[src/rtl/game_seq_pkg.sv]
// Shared types and constants for the game sequencer: FSM state encoding,
// speed-level limits, game-reset length and the level-to-period mapping.
package game_seq_pkg;

    typedef enum logic [2:0] {
        S_GRST  = 3'd0,
        S_WAIT  = 3'd1,
        S_RUN   = 3'd2,
        S_BUSY  = 3'd3,
        S_PAUSE = 3'd4,
        S_FAIL  = 3'd5,
        S_WIN   = 3'd6
    } game_state_t;

    localparam logic [2:0] LEVEL_MIN   = 3'd0;
    localparam logic [2:0] LEVEL_MAX   = 3'd7;
    localparam logic [2:0] LEVEL_RST   = 3'd3;
    localparam int         GRST_CYCLES = 2;
    localparam int         PERIOD_W    = 5;

    // Frames between game steps: 16 at level 0 down to 2 at level 7.
    function automatic logic [PERIOD_W-1:0] level_period(input logic [2:0] level);
        return PERIOD_W'(16) - {1'b0, level, 1'b0};
    endfunction

endpackage

[src/rtl/game_seq_frame_divider.sv]
// Counts vsync pulses while enabled and flags the vsync that completes a period.
// The period is captured on the first vsync of each period, so level changes apply from the next one.
module frame_divider
    import game_seq_pkg::*;
(
    input  logic                clk,
    input  logic                rst,
    input  logic                vsync,
    input  logic                enable,
    input  logic                clear,
    input  logic [PERIOD_W-1:0] period,
    output logic                due
);

    logic [PERIOD_W-1:0] cnt_q, cnt_d;
    logic [PERIOD_W-1:0] per_q, per_d;

    always_comb begin
        // NOTE: every signal gets a default first so no path leaves it unassigned (no latch).
        cnt_d = cnt_q;
        per_d = per_q;
        due   = 1'b0;
        if (clear) begin
            cnt_d = '0;
        end else if (enable && vsync) begin
            if (cnt_q == '0) begin
                per_d = period;
            end
            if (cnt_q != '0 && cnt_q == per_q - 1'b1) begin
                due   = 1'b1;
                cnt_d = '0;
            end else begin
                cnt_d = cnt_q + 1'b1;
            end
        end
    end

    // NOTE: state registers use non-blocking assignments so all flops update together.
    always_ff @(posedge clk) begin
        if (rst) begin
            cnt_q <= '0;
            per_q <= PERIOD_W'(16);
        end else begin
            cnt_q <= cnt_d;
            per_q <= per_d;
        end
    end

endmodule

[src/rtl/game_seq.sv]
// Game sequencer: reset/wait/run/busy/pause/fail/win FSM that paces snake steps
// from vsync, tracks score and speed level, and drives the game-wide reset.
module game_seq
    import game_seq_pkg::*;
#(
    parameter int BUSY_TIMEOUT = 1023
) (
    input  logic       clk,
    input  logic       rst,
    input  logic       i_vsync,
    input  logic       i_pause,
    input  logic       i_restart,
    input  logic       i_start,
    input  logic       i_apple_ready,
    input  logic       i_tick_done,
    input  logic       i_snake_failure,
    input  logic       i_snake_success,
    input  logic       i_eat,
    input  logic       i_speed_up,
    input  logic       i_speed_down,
    output logic       o_tick,
    output logic       o_game_rst,
    output logic [2:0] o_state,
    output logic       o_failure,
    output logic       o_success,
    output logic       o_paused,
    output logic [7:0] o_score,
    output logic [2:0] o_level
);

    localparam int BUSY_W = $clog2(BUSY_TIMEOUT + 1);

    game_state_t       state_q, state_d;
    logic [1:0]        grst_cnt_q, grst_cnt_d;
    logic [BUSY_W-1:0] busy_cnt_q, busy_cnt_d;
    logic              pend_q, pend_d;
    logic              tick_q, tick_d;
    logic              game_rst_q, game_rst_d;
    logic              failure_q, failure_d;
    logic              success_q, success_d;
    logic              paused_q, paused_d;
    logic [7:0]        score_q, score_d;
    logic [2:0]        level_q, level_d;
    logic              due;

    frame_divider u_div (
        .clk    (clk),
        .rst    (rst),
        .vsync  (i_vsync),
        .enable (state_q == S_RUN),
        .clear  (state_q == S_GRST),
        .period (level_period(level_q)),
        .due    (due)
    );

    always_comb begin
        state_d    = state_q;
        grst_cnt_d = grst_cnt_q;
        busy_cnt_d = '0;
        pend_d     = 1'b0;
        tick_d     = 1'b0;
        if (i_restart) begin
            state_d    = S_GRST;
            grst_cnt_d = '0;
        end else begin
            case (state_q)
                S_GRST: begin
                    if (grst_cnt_q == 2'(GRST_CYCLES - 1)) state_d = S_WAIT;
                    else grst_cnt_d = grst_cnt_q + 1'b1;
                end
                S_WAIT: if (i_start && i_apple_ready) state_d = S_RUN;
                S_RUN: begin
                    if (i_snake_failure)           state_d = S_FAIL;
                    else if (i_snake_success)      state_d = S_WIN;
                    else if (due && i_apple_ready) begin
                        state_d = S_BUSY;
                        tick_d  = 1'b1;
                        pend_d  = i_pause;
                    end else if (i_pause)          state_d = S_PAUSE;
                end
                S_BUSY: begin
                    // A pause request seen while busy is held until the step completes.
                    if (i_snake_failure)      state_d = S_FAIL;
                    else if (i_snake_success) state_d = S_WIN;
                    else if (i_tick_done || busy_cnt_q == BUSY_W'(BUSY_TIMEOUT - 1))
                        state_d = (pend_q || i_pause) ? S_PAUSE : S_RUN;
                    else begin
                        busy_cnt_d = busy_cnt_q + 1'b1;
                        pend_d     = pend_q || i_pause;
                    end
                end
                S_PAUSE: if (!i_pause) state_d = S_RUN;
                default: ;
            endcase
        end

        game_rst_d = (state_d == S_GRST);
        failure_d  = (state_d == S_FAIL);
        success_d  = (state_d == S_WIN);
        paused_d   = (state_d == S_PAUSE);

        score_d = score_q;
        if (state_q == S_GRST)               score_d = '0;
        else if (i_eat && score_q != 8'hFF)  score_d = score_q + 1'b1;

        level_d = level_q;
        if (i_speed_up && !i_speed_down && level_q != LEVEL_MAX)      level_d = level_q + 1'b1;
        else if (i_speed_down && !i_speed_up && level_q != LEVEL_MIN) level_d = level_q - 1'b1;
    end

    always_ff @(posedge clk) begin
        if (rst) begin
            state_q    <= S_GRST;
            grst_cnt_q <= '0;
            busy_cnt_q <= '0;
            pend_q     <= 1'b0;
            tick_q     <= 1'b0;
            game_rst_q <= 1'b1;
            failure_q  <= 1'b0;
            success_q  <= 1'b0;
            paused_q   <= 1'b0;
            score_q    <= '0;
            level_q    <= LEVEL_RST;
        end else begin
            state_q    <= state_d;
            grst_cnt_q <= grst_cnt_d;
            busy_cnt_q <= busy_cnt_d;
            pend_q     <= pend_d;
            tick_q     <= tick_d;
            game_rst_q <= game_rst_d;
            failure_q  <= failure_d;
            success_q  <= success_d;
            paused_q   <= paused_d;
            score_q    <= score_d;
            level_q    <= level_d;
        end
    end

    assign o_tick     = tick_q;
    assign o_game_rst = game_rst_q;
    assign o_state    = state_q;
    assign o_failure  = failure_q;
    assign o_success  = success_q;
    assign o_paused   = paused_q;
    assign o_score    = score_q;
    assign o_level    = level_q;

endmodule

[config.mk]
export PLATFORM = ihp-sg13g2
export DESIGN_NAME = game_seq
export DESIGN_NICKNAME = d
export VERILOG_FILES = /design/src/rtl/game_seq_pkg.sv /design/src/rtl/game_seq_frame_divider.sv /design/src/rtl/game_seq.sv
export SDC_FILE = /design/constraint.sdc
export NUM_CORES = 1
export LEC_CHECK = 0
export ABC_AREA = 1
export BUFFER_PORTS_ARGS = -buffer_cell sg13g2_buf_1
export CAP_MARGIN = 5
export CELL_PAD_IN_SITES_DETAIL_PLACEMENT = 1
export CELL_PAD_IN_SITES_GLOBAL_PLACEMENT = 1
export CORE_ASPECT_RATIO = 1.75
export CORE_UTILIZATION = 40
export CTS_CLUSTER_SIZE = 5
export DETAILED_ROUTE_END_ITERATION = 6
export GPL_TIMING_DRIVEN = 0
export HOLD_SLACK_MARGIN = 0.03
export PLACE_DENSITY = 0.74
export SLEW_MARGIN = 25
export SYNTH_ARGS = -nofsm -noshare
export SYNTH_HDL_FRONTEND = slang
export SYNTH_SLANG_ARGS = --single-unit
[constraint.sdc]
create_clock -name clk -period 1.3 [get_ports clk]
set_input_delay 0.26 -clock clk [delete_from_list [all_inputs] [get_ports clk]]
set_output_delay 0.26 -clock clk [all_outputs]
set_load 0.01 [all_outputs]
==> impl_metrics.tcl, run 1 <==
set metrics [dict create \
    switching_share 0.165 \
    detail-route-antenna-nets 0 \
    global_route.usage.metal4 0 \
    hold_class "in2reg" \
    synth-main-ff-cell "dfrbpq_1" \
    drt_iter0_markers 83 \
    synthMuxAreaShare 0 \
    postLayoutCellArea_um2 4860 \
    switchingPower_uw 399 \
    synth.avg_cell_area_um2 14.1 \
    crit_required_ps 1420 \
    netlist_instances 279 \
    nFillCells 728 \
    yosys.area_share.simple 0.316 \
    drt_pre_antenna_iters 4 \
    final_cell_mix "buf_1, inv_1, nand2_1, tiehi" \
    period_share 0.928 \
    row_count 34 \
    power.density_nw_per_um2 497 \
    layout_commonest_cell "buf_1" \
    final_nets 391 \
    finalHoldViolCount 0 \
    clk_pin_slew_ps 50 \
    path_cells "inv_2 > nor2_2 > inv_2 > nor2_2 > nand2_2 > nor2b_2 > nand3_1 > buf_4 > nand2_1 > nand2_1 > nand2_2 > nand2_1 > nand2_1 > nor2b_1" \
    ios 32 \
    grt_pass1_vias 1916 \
    worst_path_max_delay_cell "dfrbpq_2" \
    maxSlewHeadroom 0.893 \
    insertion_delay_ps 230 \
    p_leak_nw 267 \
    synth_compound_area_frac 0.0869 \
    period_needed_ps 1210 \
    clkPwrFrac 0.241 \
    fin_skew_ps 4.75 \
    end_kind "register" \
    seqPwrFrac 0.710 \
    n_antenna_cell 0 \
    vias 1896 \
    ys_seq_area_frac 0.509 \
    path_common_cell "nand2_1" \
    clk_path_buf_depth 2 \
    busiest_layer "Metal2" \
    cts_tree "built" \
    layout-drive-gt1-share 0.138 \
    yosysWarnings 1 \
    antenna_found_initial 0 \
    drv_cap 0 \
    cts.sinks 41 \
    metal3_usage 0.0713 \
    worstSetupPathType "reg2reg" \
    fp.dieH_um 166 \
    routed_via_density 4.95 \
    start_util 0.413 \
    status "finished, final reports clean" \
    hpwl_um 5500 \
    tapCellCount 0 \
    start_kind "register" \
    htreeDepth 3 \
    slowest_delay_ps 200 \
    synth_cell_type_count 27 \
    place_area_um2 4470 \
    track_usage 0.0573 \
    grt_pass1_wl_um 11600 \
    synth_xor_area_frac 0.0258 \
    area.growth.synth_to_final_pct 23.2 \
    setup_violations 0 \
    ir_drop_v 0.00462 \
    ys_ff_latch 41 \
    io_buffers 31 \
    fmax_mhz 829 \
    grt_overflow 0 \
    cts_buffers 9 \
    use_metal2 0.170 \
    synth_comb_area_leader "simple AND/OR/NAND/NOR gates" \
    synthesis.area_um2 3940 \
    grt_max_degree 9 \
    routedWlPerCell_um 18.5 \
    cp_max_fo 4 \
    power.internal_mw 2.02 \
    gp_congestion 0.489 \
    die_area_um2 18300 \
    final_max_slew_viol_count 0 \
    drcViolationCount 0 \
    core-area_um2 9560 \
    cts_root_buf "buf_4" \
    cp.arrival_ps 1320 \
    worst_pin_slew_ps 267 \
    drv_fanout 0 \
    pwr-share-comb 0.048 \
    fin_tns_setup_ps 0 \
    total_power_mw 2.42 \
    wl_um 7080 \
    die_w_um 110 \
]
flip-flops by register name (all words and copies together), names as in the netlist:
name         cells
o_state          3
grst_cnt_q       2
o_score          8
o_success        1
pend_q           1
busy_cnt_q      10
u_div.per_q      4
o_level          3
o_paused         1
o_failure        1
o_tick           1
u_div.cnt_q      5
o_game_rst       1
through the flow:
step	setup slack (ps)	instances	util	hold WS, ps
5_1_grt	-10.1	383	0.508	199
4_1_cts	16.6	371	0.489	209
3_5_place_dp	-153	351	0.467	280
6_report	93.1	383	0.508	215
3_3_place_gp	-141	350	0.466	275
2_1_floorplan	96.7	319	-	259
layer usage:
layer / vias to the layer above / routed length [um]
Metal4: 0 / 49
Metal2: 800 / 4470
Metal3: 8 / 2560
Metal5: - / 0
Metal1: 1088 / -
logic make-up (layout without fill, tap and decap cells):
family                 after synthesis  count (layout)
flip-flops                          41              41
AND/OR/NAND/NOR                    152             152
XOR/XNOR                             7               7
buffers and inverters               42             106
other                                1              41
AO/OA/AOI/OAI                       36              36
final cells by class:
cell class / instances / area, um^2 / share of cell area
Multi-Input combinational cell: 195 / 1770 / 0.365
Clock inverter: 7 / 38.1 / 0.00784
Buffer: 1 / 7.26 / 0.00149
Clock buffer: 9 / 131 / 0.0269
Sequential cell: 41 / 2020 / 0.416
Inverter: 41 / 236 / 0.0485
Timing Repair Buffer: 48 / 357 / 0.0735
Tie cell: 41 / 298 / 0.0612
worst max-delay path, delay by kind of cell (launching register included):
family	cells	cell delay, ps
AND/OR/NAND/NOR	11	690
buffers and inverters	3	200
flip-flops	1	200
cells in the mapped netlist, drive strengths merged (2+ instances only):
library cell	count	share of area
xnor2	7	0.026
nand2	58	0.11
nor2b	8	0.019
nand3	11	0.025
and2	3	0.0069
nor3	21	0.048
o21ai	11	0.025
nor2	40	0.076
nor4	2	0.0055
nand2b	6	0.015
inv	41	0.058
a21oi	22	0.052
dfrbpq	41	0.51
power groups by stage:
stage / sequential, mW / combinational, mW / clock, mW
after detailed placement: 1.74 / 0.113 / 0
after global routing: 1.71 / 0.137 / 0.667
after global placement: 1.74 / 0.111 / 0
after floorplan: 1.74 / 0.0756 / 0
after CTS: 1.71 / 0.114 / 0.616
final: 1.72 / 0.117 / 0.583
worst paths after layout:
| kind | startpoint | endpoint | slack (ps) | cells after the start |
|---|---|---|---|---|
| max | o_state[1]$_SDFF_PP0_ | o_success$_SDFF_PP0_ | 90 | 14 |
| min | i_pause | pend_q$_SDFF_PP0_ | 210 | 3 |
| min reg2reg | busy_cnt_q[0]$_SDFF_PP0_ | busy_cnt_q[0]$_SDFF_PP0_ | 270 | 1 |
| max reg2reg | o_state[1]$_SDFF_PP0_ | o_success$_SDFF_PP0_ | 90 | 14 |
what timing repair did:
item / CTS / global route
setup buffers: 4 / 13
pin swaps: 1 / 11
hold buffers: 0 / 0
resized for setup: 1 / 30
endpoints found under the setup margin: 18 / 22
Note: power is estimated with default switching activity, not from simulation.
==> run 2, diff against run 1 <==
--- a/config.mk
+++ b/config.mk
@@ -5,13 +5,13 @@
 export SDC_FILE = /design/constraint.sdc
 export NUM_CORES = 1
 export LEC_CHECK = 0
-export ABC_AREA = 1
+export ABC_CLOCK_PERIOD_IN_PS = 1300
 export BUFFER_PORTS_ARGS = -buffer_cell sg13g2_buf_1
 export CAP_MARGIN = 5
 export CELL_PAD_IN_SITES_DETAIL_PLACEMENT = 1
 export CELL_PAD_IN_SITES_GLOBAL_PLACEMENT = 1
 export CORE_ASPECT_RATIO = 1.75
-export CORE_UTILIZATION = 40
+export CORE_UTILIZATION = 41
 export CTS_CLUSTER_SIZE = 5
 export DETAILED_ROUTE_END_ITERATION = 6
 export GPL_TIMING_DRIVEN = 0
==> run 2 against run 1 <==
Effect of this change: die area fell by 0.80%; setup slack lost 62 ps; core utilization up 0.18 points; maximum frequency is 4.9% lower; combinational power increased by 7%; first-iteration DRC count increased by 58%; sequential share of layout area up 0.24 points; worst hold slack lost 32 ps; largest cell class unchanged; highest routed layer unchanged.
==> impl_metrics.tcl, run 2 <==
set metrics [dict create \
    fin_cells 352 \
    regMostFlops "busy_cnt_q" \
    layout_setup_ws_ps 31.2 \
    worst_pin_slew_ps 286 \
    yosys-top-cells-area "dfrbpq_1, nor2_1, nand2_1" \
    cp.arrival_ps 1390 \
    netlist_instances 251 \
    pwr-share-comb 0.052 \
    worstSetupPathType "reg2reg" \
    seqPwrFrac 0.714 \
    io_buffers 30 \
    antenna_found_initial 0 \
    ir_drop_v 0.00572 \
    core-area_um2 9500 \
    clk_path_buf_depth 2 \
    synth-main-ff-cell "dfrbpq_1" \
    dp.cells 327 \
    cts_buffers 9 \
    layout-drive-gt1-share 0.0909 \
    vias 1909 \
    layout_commonest_cell "buf_1" \
    crit_required_ps 1420 \
    fmax_mhz 788 \
    power.density_nw_per_um2 497 \
    yosysWarnings 1 \
    maxSlewHeadroom 0.886 \
    fin_tns_setup_ps 0 \
    end_kind "register" \
    synth_common_cells "dfrbpq_1, nor2_1, nand2_1" \
    p_leak_nw 270 \
    hold_class "in2reg" \
    path_cells "xnor2_1 > mux2_1 > and4_2 > a221oi_1 > buf_1 > nor3_2 > and3_1" \
    synth.avg_cell_area_um2 15.9 \
    cp_max_fo 5 \
    nFillCells 698 \
    drcViolationCount 0 \
    slowest_delay_ps 230 \
    drv_cap 0 \
    setup_violations 0 \
    worst_path_max_delay_cell "and4_2" \
    die_w_um 110 \
    total_power_mw 2.41 \
    n_antenna_cell 0 \
    insertion_delay_ps 230 \
    yosysMostFrequentCell "dfrbpq_1" \
    start_kind "register" \
    largest_reg_flops 10 \
    cts.sinks 41 \
    gp_congestion 0.478 \
    routed_via_density 5.42 \
    finalHoldViolCount 0 \
    clk_pin_slew_ps 40 \
    start_util 0.421 \
    post-place-ws_ps -308 \
    reg2reg_slack_ps 30 \
    htreeDepth 3 \
    hpwl_um 5830 \
    track_usage 0.0600 \
    final_cell_mix "buf_1, tiehi, nor2_1" \
    routedWlPerCell_um 20.9 \
    final_nets 360 \
    wl_um 7370 \
    cts_root_buf "buf_4" \
    ys_ff_latch 41 \
    clkPwrFrac 0.234 \
    synth_top_area_cell "dfrbpq_1" \
    status "finished, final reports clean" \
    synth_top_area_frac 0.502 \
    area.growth.synth_to_final_pct 21.2 \
    grt_overflow 0 \
    row_count 34 \
    postLayoutCellArea_um2 4850 \
    grt_pass1_vias 1945 \
    synthesis.area_um2 4000 \
    die_area_um2 18200 \
    grt_max_degree 9 \
    fp.dieH_um 166 \
    power.internal_mw 2.02 \
    tapCellCount 0 \
    switching_share 0.160 \
    switchingPower_uw 386 \
    drt_iter0_markers 131 \
    fin_skew_ps 5.67 \
    synth_cell_type_count 31 \
    grt_pass1_wl_um 12100 \
    ys_seq_area_frac 0.502 \
    drv_fanout 0 \
    cts_tree "built" \
    ios 32 \
    place_area_um2 4550 \
    drt_pre_antenna_iters 4 \
    period_needed_ps 1270 \
    detail-route-antenna-nets 0 \
    period_share 0.976 \
    final_max_slew_viol_count 0 \
]
==> run 2: kinds of logic (layout without fill, tap and decap cells) <==
group,Yosys count,in the layout,share of synthesized area
AOI/OAI and AO/OA,32,32,0.0780
xor gates and xnor gates,25,25,0.0907
buffers and inverters,17,78,0.0277
DFF,41,41,0.502
muxes,1,1,0.00454
other,1,41,0.00181
and+or+nand+nor,134,134,0.295
==> run 2: path summary, 6_finish.rpt <==
check / startpoint / to / cells after the start
setup / recovery: u_div.cnt_q[2]$_SDFFE_PP0P_ / o_success$_SDFF_PP0_ / 7
hold / removal: rst / o_level[2]$_SDFFE_PP0P_ / 2
hold reg to reg: grst_cnt_q[1]$_SDFFE_PP0P_ / grst_cnt_q[1]$_SDFFE_PP0P_ / 2
setup reg to reg: u_div.cnt_q[2]$_SDFFE_PP0P_ / o_success$_SDFF_PP0_ / 7
==> run 2: layer usage <==
layer,global-route usage,wire [um],vias up
Metal1,-,-,1037
Metal2,0.177,4540,833
Metal3,0.0729,2520,39
Metal4,0.00444,308,0
Metal5,0,0,-
==> run 2: metrics by stage <==
step,hold WS (ps),util
2_1_floorplan,256,-
3_3_place_gp,269,0.475
3_5_place_dp,284,0.479
4_1_cts,187,0.503
5_1_grt,183,0.510
6_report,183,0.510
==> run 2: timing repair <==
action | 4_1_cts | 5_1_grt
pin swaps | 4 | 6
endpoints found under the setup margin | 25 | 19
setup buffers | 4 | 7
gates resized for setup | 6 | 16
hold buffers | 0 | 0
==> run 2: power by group through the flow <==
stage	clock network, mW	registers [mW]	logic (mW)
finish	0.565	1.72	0.125
global route	0.639	1.72	0.143
CTS	0.589	1.72	0.121
detailed placement	0	1.74	0.121
global placement	0	1.74	0.110
floorplan	0	1.74	0.0739
==> run 2: final cells by class <==
class                   count  area, um^2  area share
plain buffers               5        38.1     0.00786
clock buffers               9         131      0.0270
clock inverters             7        38.1     0.00786
inverters                  11        61.7      0.0127
multi-input cells         192        1890       0.390
flip-flops and latches     41        2030       0.418
tie cells                  41         298      0.0614
repair buffers             46         361      0.0745
==> run 2: critical path: cells and delay by family, from the launching register on <==
family	cells	cell delay [ps]
mux	1	160
simple gates	3	460
buf+inv	1	100
flops	1	210
compound gates	1	100
xor+xnor	1	110
==> run 3, diff against run 2 <==
--- a/config.mk
+++ b/config.mk
@@ -11,6 +11,7 @@
 export CELL_PAD_IN_SITES_DETAIL_PLACEMENT = 1
 export CELL_PAD_IN_SITES_GLOBAL_PLACEMENT = 1
 export CORE_ASPECT_RATIO = 1.75
+export CORE_MARGIN = 30
 export CORE_UTILIZATION = 41
 export CTS_CLUSTER_SIZE = 5
 export DETAILED_ROUTE_END_ITERATION = 6
==> run 3 against run 2 <==
Effect of this change: setup slack improved by 10 ps; via count is 1.2% lower; maximum frequency rose by 0.82%; final cell count is 0.85% higher; combinational power hardly changed; core utilization shrank 0.27 points; clock-buffer cell count unchanged; design area rose by 0.11%; wire length grew 4.6%; largest cell class unchanged; largest power group unchanged.
==> impl_metrics.tcl, run 3 (synthesized netlist as in run 2, its figures left out) <==
set metrics [dict create \
    top_layer_used "Metal4" \
    row_count 34 \
    hold_buffers 0 \
    multiInputGateArea_um2 1900 \
    cts.sinks 41 \
    die_w_um 135 \
    drt_pre_antenna_iters 4 \
    final_nets 363 \
    crit_required_ps 1410 \
    wl_metal2_um 4800 \
    grt_pass1_vias 1914 \
    start_util 0.418 \
    fmax_mhz 795 \
    antenna_found_initial 0 \
    start_kind "register" \
    hold_class "in2reg" \
    period_needed_ps 1260 \
    drv_cap 0 \
    holdWs_ps 195 \
    nFillCells 717 \
    largest_reg_flops 10 \
    cts_tree "built" \
    wl_metal3_um 2820 \
    grt_pass1_wl_um 12200 \
    die_area_um2 25700 \
    period_share 0.968 \
    setup_violations 0 \
    maxSlewHeadroom 0.884 \
    n_antenna_cell 0 \
    clk_path_buf_depth 2 \
    p_leak_nw 270 \
    cp.arrival_ps 1370 \
    routed_via_density 5.32 \
    drv_fanout 0 \
    core-area_um2 9560 \
    fp.dieH_um 191 \
    ios 32 \
    rsz0062_at_grt "yes" \
    tapCellCount 0 \
    grt_overflow 0 \
    fin_skew_ps 5.59 \
    ir_drop_v 0.00524 \
    insertion_delay_ps 230 \
    drcViolationCount 0 \
    worst_pin_slew_ps 291 \
    clk_pin_slew_ps 40 \
    regMostFlops "busy_cnt_q" \
    io_buffers 30 \
    finalHoldViolCount 0 \
    cts_buffers 9 \
    vias 1887 \
    total_power_mw 2.41 \
    gp_congestion 0.486 \
    track_usage 0.0431 \
    status "finished, final reports clean" \
    post-route-util 0.507 \
    hpwl_um 6140 \
    ff_latch_area_um2 2020 \
    htreeDepth 3 \
    layout_commonest_cell "buf_1" \
    final_cell_mix "buf_1, tiehi, nor2_1" \
    detail-route-antenna-nets 0 \
    cp_max_fo 6 \
    final_max_slew_viol_count 0 \
    drt_iter0_markers 67 \
    worstSetupPathType "reg2reg" \
    cts_root_buf "buf_4" \
    reg2reg_slack_ps 40 \
    grt_max_degree 9 \
    layout-drive-gt1-share 0.0845 \
    wl_um 7710 \
    power.density_nw_per_um2 496 \
    area.growth.synth_to_final_pct 21.3 \
    metal4_length_um 94 \
    routedWlPerCell_um 21.7 \
    end_kind "register" \
]
-- run 3: stage by stage --
step / worst slack (ps) / TNS, ps / cells / cell area (um^2)
4_1_cts: -39.9 / -93.3 / 347 / 4780
2_1_floorplan: 18.1 / 0 / 291 / 4290
3_5_place_dp: -295 / -3560 / 327 / 4550
6_report: 41.4 / 0 / 355 / 4850
3_3_place_gp: -154 / -1770 / 321 / 4510
5_1_grt: -29.5 / -42.0 / 355 / 4850
-- run 3: path summary, 6_finish.rpt --
check                               from                    endpoint  cells after the start
max          u_div.per_q[1]$_SDFFE_PP0P_        o_failure$_SDFF_PP0_                      7
min reg2reg   grst_cnt_q[1]$_SDFFE_PP0P_  grst_cnt_q[1]$_SDFFE_PP0P_                      2
max reg2reg  u_div.per_q[1]$_SDFFE_PP0P_        o_failure$_SDFF_PP0_                      7
min                                  rst     o_level[2]$_SDFFE_PP0P_                      2
-- run 3: repair_timing --
item	CTS	global route
pin swaps	4	8
setup buffers	4	10
endpoints found under the setup margin	25	20
gates resized for setup	7	12
-- run 3: layer usage --
layer / GRT usage / up-vias
Metal5: 0 / -
Metal4: 0 / 0
Metal3: 0.0554 / 21
Metal2: 0.124 / 822
Metal1: - / 1044
-- run 3: area by class of cell --
cell class / instances / area share
tie cells: 41 / 0.0613
clock inverters: 7 / 0.00785
repair buffers: 49 / 0.0744
clock buffers: 9 / 0.0269
multi-input cells: 192 / 0.392
inverters: 11 / 0.0123
plain buffers: 5 / 0.00785
flip-flops and latches: 41 / 0.417
-- run 3: power by group --
group	internal (mW)	switching (mW)	total [mW]
combinational	0.0445	0.0807	0.125
sequential	1.71	0.0104	1.72
clock	0.270	0.293	0.564
total	2.02	0.384	2.41
-- run 3: critical path: stages (launching register included) --
cell	delay, ps
dfrbpq_2	210
o21ai_1	110
xnor2_1	120
o21ai_1	90
buf_2	120
a221oi_1	220
or3_1	160
and3_1	120
